==> src/rtl/des_core_param.sv <==
// Iterative DES engine (encrypt/decrypt) applying ROUNDS_PER_CYCLE Feistel rounds per clock.
// Data and keys use DES bit numbering: DES bit 1 is the MSB of each vector.
module des_core_param #(
  parameter int ROUNDS_PER_CYCLE = 1
) (
  input  logic        clk,
  input  logic        rst_n,
  input  logic        start,
  input  logic        decrypt,
  input  logic [63:0] desIn,
  input  logic [63:0] keyIn,
  output logic        busy,
  output logic        ready,
  output logic [63:0] desOut
);

  if (ROUNDS_PER_CYCLE != 1 && ROUNDS_PER_CYCLE != 2 && ROUNDS_PER_CYCLE != 4 &&
      ROUNDS_PER_CYCLE != 8 && ROUNDS_PER_CYCLE != 16) begin : g_bad_rpc
    $error("des_core_param: ROUNDS_PER_CYCLE must be 1, 2, 4, 8 or 16");
  end

  typedef enum logic [1:0] {S_IDLE, S_RUN, S_DONE} state_t;

  localparam logic [3:0] RCNT_STEP = 4'(ROUNDS_PER_CYCLE);
  localparam logic [3:0] RCNT_LAST = 4'(16 - ROUNDS_PER_CYCLE);

  localparam int IP_T [64] = '{58,50,42,34,26,18,10,2, 60,52,44,36,28,20,12,4,
                               62,54,46,38,30,22,14,6, 64,56,48,40,32,24,16,8,
                               57,49,41,33,25,17,9,1,  59,51,43,35,27,19,11,3,
                               61,53,45,37,29,21,13,5, 63,55,47,39,31,23,15,7};
  localparam int FP_T [64] = '{40,8,48,16,56,24,64,32, 39,7,47,15,55,23,63,31,
                               38,6,46,14,54,22,62,30, 37,5,45,13,53,21,61,29,
                               36,4,44,12,52,20,60,28, 35,3,43,11,51,19,59,27,
                               34,2,42,10,50,18,58,26, 33,1,41,9,49,17,57,25};
  localparam int E_T [48] = '{32,1,2,3,4,5, 4,5,6,7,8,9, 8,9,10,11,12,13, 12,13,14,15,16,17,
                              16,17,18,19,20,21, 20,21,22,23,24,25, 24,25,26,27,28,29, 28,29,30,31,32,1};
  localparam int P_T [32] = '{16,7,20,21,29,12,28,17, 1,15,23,26,5,18,31,10,
                              2,8,24,14,32,27,3,9, 19,13,30,6,22,11,4,25};
  localparam int PC1_T [56] = '{57,49,41,33,25,17,9, 1,58,50,42,34,26,18,
                                10,2,59,51,43,35,27, 19,11,3,60,52,44,36,
                                63,55,47,39,31,23,15, 7,62,54,46,38,30,22,
                                14,6,61,53,45,37,29, 21,13,5,28,20,12,4};
  localparam int PC2_T [48] = '{14,17,11,24,1,5, 3,28,15,6,21,10, 23,19,12,4,26,8, 16,7,27,20,13,2,
                                41,52,31,37,47,55, 30,40,51,45,33,48, 44,49,39,56,34,53, 46,42,50,36,29,32};
  // Rotation applied to C,D before each round (index = round - 1).
  localparam int LSH_T [16] = '{1,1,2,2,2,2,2,2,1,2,2,2,2,2,2,1};
  localparam int RSH_T [16] = '{0,1,2,2,2,2,2,2,1,2,2,2,2,2,2,1};
  localparam int SBOX_T [8][64] = '{
    '{14,4,13,1,2,15,11,8,3,10,6,12,5,9,0,7, 0,15,7,4,14,2,13,1,10,6,12,11,9,5,3,8,
      4,1,14,8,13,6,2,11,15,12,9,7,3,10,5,0, 15,12,8,2,4,9,1,7,5,11,3,14,10,0,6,13},
    '{15,1,8,14,6,11,3,4,9,7,2,13,12,0,5,10, 3,13,4,7,15,2,8,14,12,0,1,10,6,9,11,5,
      0,14,7,11,10,4,13,1,5,8,12,6,9,3,2,15, 13,8,10,1,3,15,4,2,11,6,7,12,0,5,14,9},
    '{10,0,9,14,6,3,15,5,1,13,12,7,11,4,2,8, 13,7,0,9,3,4,6,10,2,8,5,14,12,11,15,1,
      13,6,4,9,8,15,3,0,11,1,2,12,5,10,14,7, 1,10,13,0,6,9,8,7,4,15,14,3,11,5,2,12},
    '{7,13,14,3,0,6,9,10,1,2,8,5,11,12,4,15, 13,8,11,5,6,15,0,3,4,7,2,12,1,10,14,9,
      10,6,9,0,12,11,7,13,15,1,3,14,5,2,8,4, 3,15,0,6,10,1,13,8,9,4,5,11,12,7,2,14},
    '{2,12,4,1,7,10,11,6,8,5,3,15,13,0,14,9, 14,11,2,12,4,7,13,1,5,0,15,10,3,9,8,6,
      4,2,1,11,10,13,7,8,15,9,12,5,6,3,0,14, 11,8,12,7,1,14,2,13,6,15,0,9,10,4,5,3},
    '{12,1,10,15,9,2,6,8,0,13,3,4,14,7,5,11, 10,15,4,2,7,12,9,5,6,1,13,14,0,11,3,8,
      9,14,15,5,2,8,12,3,7,0,4,10,1,13,11,6, 4,3,2,12,9,5,15,10,11,14,1,7,6,0,8,13},
    '{4,11,2,14,15,0,8,13,3,12,9,7,5,10,6,1, 13,0,11,7,4,9,1,10,14,3,5,12,2,15,8,6,
      1,4,11,13,12,3,7,14,10,15,6,8,0,5,9,2, 6,11,13,8,1,4,10,7,9,5,0,15,14,2,3,12},
    '{13,2,8,4,6,15,11,1,10,9,3,14,5,0,12,7, 1,15,13,8,10,3,7,4,12,5,6,11,0,14,9,2,
      7,11,4,1,9,12,14,2,0,6,10,13,15,3,5,8, 2,1,14,7,4,10,8,13,15,12,9,0,3,5,6,11}};

  function automatic logic [63:0] perm_ip(input logic [63:0] x);
    logic [63:0] y;
    for (int i = 0; i < 64; i++) y[6'(63 - i)] = x[6'(64 - IP_T[6'(i)])];
    return y;
  endfunction

  function automatic logic [63:0] perm_fp(input logic [63:0] x);
    logic [63:0] y;
    for (int i = 0; i < 64; i++) y[6'(63 - i)] = x[6'(64 - FP_T[6'(i)])];
    return y;
  endfunction

  function automatic logic [47:0] expand_e(input logic [31:0] x);
    logic [47:0] y;
    for (int i = 0; i < 48; i++) y[6'(47 - i)] = x[5'(32 - E_T[6'(i)])];
    return y;
  endfunction

  function automatic logic [31:0] perm_p(input logic [31:0] x);
    logic [31:0] y;
    for (int i = 0; i < 32; i++) y[5'(31 - i)] = x[5'(32 - P_T[5'(i)])];
    return y;
  endfunction

  function automatic logic [55:0] perm_pc1(input logic [63:0] x);
    logic [55:0] y;
    for (int i = 0; i < 56; i++) y[6'(55 - i)] = x[6'(64 - PC1_T[6'(i)])];
    return y;
  endfunction

  function automatic logic [47:0] perm_pc2(input logic [55:0] x);
    logic [47:0] y;
    for (int i = 0; i < 48; i++) y[6'(47 - i)] = x[6'(56 - PC2_T[6'(i)])];
    return y;
  endfunction

  function automatic logic [31:0] f_fn(input logic [31:0] r, input logic [47:0] k);
    logic [47:0] x;
    logic [5:0]  b;
    logic [31:0] s;
    x = expand_e(r) ^ k;
    s = '0;
    for (int i = 0; i < 8; i++) begin
      // Row is the outer bit pair, column the inner four bits.
      b = 6'(x >> (42 - 6 * i));
      s = {s[27:0], 4'(SBOX_T[3'(i)][{b[5], b[0], b[4:1]}])};
    end
    return perm_p(s);
  endfunction

  function automatic logic [27:0] rot28(input logic [27:0] x, input int amt, input logic right);
    if (right) return (x >> amt) | (x << (28 - amt));
    return (x << amt) | (x >> (28 - amt));
  endfunction

  // One clock's worth of chained rounds; returns {L, R, C, D}.
  function automatic logic [119:0] rounds_fn(input logic [31:0] l_in, input logic [31:0] r_in,
                                             input logic [27:0] c_in, input logic [27:0] d_in,
                                             input logic dec, input logic [3:0] rc);
    logic [31:0] l, r, t;
    logic [27:0] c, d;
    int          idx, amt;
    l = l_in; r = r_in; c = c_in; d = d_in;
    for (int j = 0; j < ROUNDS_PER_CYCLE; j++) begin
      idx = int'(rc) + j;
      amt = dec ? RSH_T[4'(idx)] : LSH_T[4'(idx)];
      c = rot28(c, amt, dec);
      d = rot28(d, amt, dec);
      t = l ^ f_fn(r, perm_pc2({c, d}));
      l = r;
      r = t;
    end
    return {l, r, c, d};
  endfunction

  state_t      state_q, state_d;
  logic [3:0]  rcnt_q, rcnt_d;
  logic [31:0] l_q, l_d, r_q, r_d, l_n, r_n;
  logic [27:0] c_q, c_d, d_q, d_d, c_n, d_n;
  logic        mode_q, mode_d;
  logic [63:0] dout_q, dout_d;

  assign {l_n, r_n, c_n, d_n} = rounds_fn(l_q, r_q, c_q, d_q, mode_q, rcnt_q);

  always_comb begin
    state_d = state_q;
    rcnt_d  = rcnt_q;
    l_d     = l_q;
    r_d     = r_q;
    c_d     = c_q;
    d_d     = d_q;
    mode_d  = mode_q;
    dout_d  = dout_q;
    case (state_q)
      S_IDLE, S_DONE: begin
        if (start) begin
          {l_d, r_d} = perm_ip(desIn);
          {c_d, d_d} = perm_pc1(keyIn);
          mode_d     = decrypt;
          rcnt_d     = '0;
          state_d    = S_RUN;
        end
      end
      S_RUN: begin
        l_d    = l_n;
        r_d    = r_n;
        c_d    = c_n;
        d_d    = d_n;
        rcnt_d = rcnt_q + RCNT_STEP;
        if (rcnt_q == RCNT_LAST) begin
          dout_d  = perm_fp({r_n, l_n});
          state_d = S_DONE;
        end
      end
      default: state_d = S_IDLE;
    endcase
  end

  always_ff @(posedge clk or negedge rst_n) begin
    if (!rst_n) begin
      state_q <= S_IDLE;
      rcnt_q  <= '0;
      l_q     <= '0;
      r_q     <= '0;
      c_q     <= '0;
      d_q     <= '0;
      mode_q  <= 1'b0;
      dout_q  <= '0;
    end else begin
      state_q <= state_d;
      rcnt_q  <= rcnt_d;
      l_q     <= l_d;
      r_q     <= r_d;
      c_q     <= c_d;
      d_q     <= d_d;
      mode_q  <= mode_d;
      dout_q  <= dout_d;
    end
  end

  assign busy   = (state_q == S_RUN);
  assign ready  = (state_q == S_DONE);
  assign desOut = dout_q;

endmodule

==> config.mk <==
export PLATFORM = asap7
export DESIGN_NAME = des_core_param
export DESIGN_NICKNAME = d
export VERILOG_FILES = /design/src/rtl/des_core_param.sv
export SDC_FILE = /design/constraint.sdc
export NUM_CORES = 1
export LEC_CHECK = 0
export BUFFER_PORTS_ARGS = -buffer_cell BUFx2_ASAP7_75t_R
export CAP_MARGIN = 20
export CORE_ASPECT_RATIO = 1.2
export CORE_MARGIN = 3
export CORE_UTILIZATION = 25
export CORNER = BC
export CTS_BUF_LIST = BUFx8_ASAP7_75t_R
export DETAILED_ROUTE_END_ITERATION = 10
export PLACE_DENSITY = 0.8
export SLEW_MARGIN = 20
export SYNTH_ARGS = -nofsm -noshare
export SYNTH_HDL_FRONTEND = slang
export SYNTH_SLANG_ARGS = --single-unit
==> constraint.sdc <==
# times in ps, capacitances in fF
create_clock -name clk -period 140 [get_ports clk]
set_clock_uncertainty 15 [all_clocks]
set_input_delay 14 -clock clk [delete_from_list [all_inputs] [get_ports clk]]
set_output_delay 14 -clock clk [all_outputs]
set_load 10 [all_outputs]
==> impl_metrics.tcl <==
set metrics [dict create \
    area_growth_pct 59.35 \
    min_period_over_period 1.174 \
    outcome "complete, but fails checks" \
    p_seq_frac 0.096 \
    worst_pin_slew_ps 34.91 \
    worstSetupPathType "reg2out" \
    violations "hold timing, setup timing" \
    setup_viol 43 \
    hold_ws_ps -0.2667 \
    cp.arrival_ps 135 \
    async_reset_ff_frac 1.000 \
    grt_max_degree 17 \
    grt_pass1_vias 945 \
    path_cells "BUFx6f, INVx6, AND2x4, BUFx12f" \
    wl_per_cell_um 2.066 \
    dpl.hpwl_um 341.3 \
    drt_wl_total_um 438 \
    p_per_area_mw_per_mm2 109500 \
    ant_nets 0 \
    drv_slew 0 \
    yosys.area.top_type "BUFx2" \
    yosys_register_bits 9 \
    synth_top_area_share 0.3680 \
    syn_inst 117 \
    fin_crit_ps 164.3 \
    p_sw_uw 1188 \
    critPathLaunchType "register" \
    slew_headroom 0.8909 \
    die_area_sq_um 171.0 \
    power_frac_comb 0.841 \
    numCtsBuffers 3 \
    finalNonFillerCells 212 \
    pwr-share-clk 0.063 \
    cp-end-kind "output port" \
    hold_viol_final 2 \
    max_freq_mhz 6086 \
    nNetsFinal 291 \
    drive_above_1_share 0.5000 \
    root_buffer "BUFx8" \
    yosys-top-cells-area "BUFx2 (37%), DFFASRHQNx1 (27%), BUFx6f (3.5%)" \
    p_leak_uw 0.01232 \
    viasPerCell 4.571 \
    grt_overflow_total 0 \
    crit_buf_inv 3 \
    setup-tns-final_ps -836.4 \
    synth.distinct_cells 28 \
    hp-class "in2async" \
    rsz0062_at_grt "true" \
    layout_setup_ws_ps -24.31 \
    grt_use_total 0.02919 \
    drc 0 \
    cts_sinks 9 \
    ys_seq_area_frac 0.2734 \
    worstPathRequired_ps 111 \
    maxCapViolCount 0 \
    grt_first_pass_wirelength_um 605 \
    ys.flop_type "DFFASRHQNx1" \
    port_buffers 37 \
    syn-cell-area_sq_um 12.48 \
    cell_internal_pwr_uw 990.7 \
    htree_levels 1 \
    start_util 0.2687 \
    gp_congestion 0.4795 \
    postSynthAreaPerCell_sq_um 0.1067 \
    p_sw_frac 0.5452 \
    firstDrtPassIters 3 \
    die_w_um 12.45 \
    vias 969 \
    die_height_um 13.74 \
    slowest_delay_ps 48 \
    coreArea_sq_um 46.45 \
    critPathMaxFanout 3 \
    crit_family "flip-flops" \
    diodes 0 \
    num_rows 27 \
    io_pins 198 \
    peakVddDrop_mv 10.81 \
    drt_iter0_drc 42 \
    slowest_stage "DFFASRHQNx1" \
    cts_tree "done" \
    clockBufferDepth 2 \
    ys_warn_count 8 \
    clkTransAtPathRegs_ps 8 \
    clk_latency_ps 32 \
    power_uw 2178 \
    place_inst 192 \
]
==> synth_stat cells (2+ instances only) <==
cell type     n
AND3x1        2
OR3x1         3
AO32x1        2
BUFx6f        3
DFFASRHQNx1   9
OA211x2       2
AND2x2        2
INVx1         8
OAI21x1       3
NAND2x1       2
AOI21x1       2
BUFx2        63
==> layout make-up <==
type / instances / area, sq um
Clock buffer: 3 / 0.5249
Clock inverter: 1 / 0.04374
Inverter: 9 / 0.5832
Sequential cell: 9 / 3.412
Timing Repair Buffer: 62 / 8.150
Multi-Input combinational cell: 31 / 3.558
Tie cell: 41 / 1.793
Tap cell: 54 / 1.575
Timing Repair inverter: 2 / 0.2479
Fill cell: 212 / 26.56
==> power groups by stage <==
stage	sequential, uW	combinational, uW	clock [uW]
finish	209	1830	138
global route	213	1880	142
floorplan	209	1320	0
CTS	208	1720	138
global placement	217	1320	0
detailed placement	218	1330	0
==> flip-flops by register name, indices dropped and copies added, names as in the netlist <==
signal,cells
state_q,2
rcnt_q,4
desOut,1
l_q,1
l_n,1
==> worst paths after layout <==
| check | to | slack, ps | from | cells past startpoint |
|---|---|---|---|---|
| max | ready | -24 | state_q[1] | 4 |
| min | state_q[1] | -0.3 | rst_n | 4 |
| max reg2reg | rcnt_q[3] | -19 | state_q[0] | 5 |
| min reg2reg | l_q[0] | 25 | l_q[0] | 1 |
| max in group asynchronous | rcnt_q[1] | 99 | rst_n | 4 |
| min in group clk | l_n[0] | 5 | desIn[0] | 4 |
==> per-layer routing <==
metal	part of all wire	wire [um]	GRT usage	vias up
M7	0	0	0	-
M6	0	0	0	0
M5	0.066	29	0.01343	0
M4	0.22	95	0.03012	27
M3	0.40	175	0.04895	94
M2	0.31	137	0.05336	495
M1	-	-	-	353
==> metrics by stage <==
stage                     utilization  worst slack [ps]  instance area [sq um]  hold slack [ps]
after floorplan                     -            -11.42                  14.70           -17.90
final                          0.4281            -24.31                  19.89          -0.2667
after detailed placement       0.3126            -4.884                  14.52            3.979
after global placement         0.3126            -5.240                  14.52            3.974
after CTS                      0.4074            -23.74                  18.92           0.1698
after global routing           0.4281            -27.15                  19.89            1.873
==> layout by cell type (no fill, tap or decap), types with 3 or more instances in the layout <==
cell type and instances:
BUFx12f 15, BUFx2 9, BUFx3 34, BUFx6f 4, BUFx8 3, DFFASRHQNx1 9
INVx1 7, OAI21x1 3, OR3x1 3, TIEHIx1 9, TIELOx1 32
==> timing repair <==
action	4_1_cts	5_1_grt
setup buffers	8	1
pin swaps	3	3
endpoints found under the setup margin	39	43
gates cloned	2	0
endpoints found under the hold margin	15	0
hold buffers	6	0
gates resized for setup	79	13
==> tightest hold or removal path: cells and delay by family <==
family                 cells  cell delay, ps
buffers and inverters      4              54
==> logic make-up after synthesis <==
kind of cell,Yosys count,share of synthesized area
buffers and inverters,75,0.4393
and+or+nand+nor,16,0.1285
AOI/OAI and AO/OA,15,0.1519
DFF,9,0.2734
other,2,0.007009
Note: power is estimated with default switching activity, not from simulation.
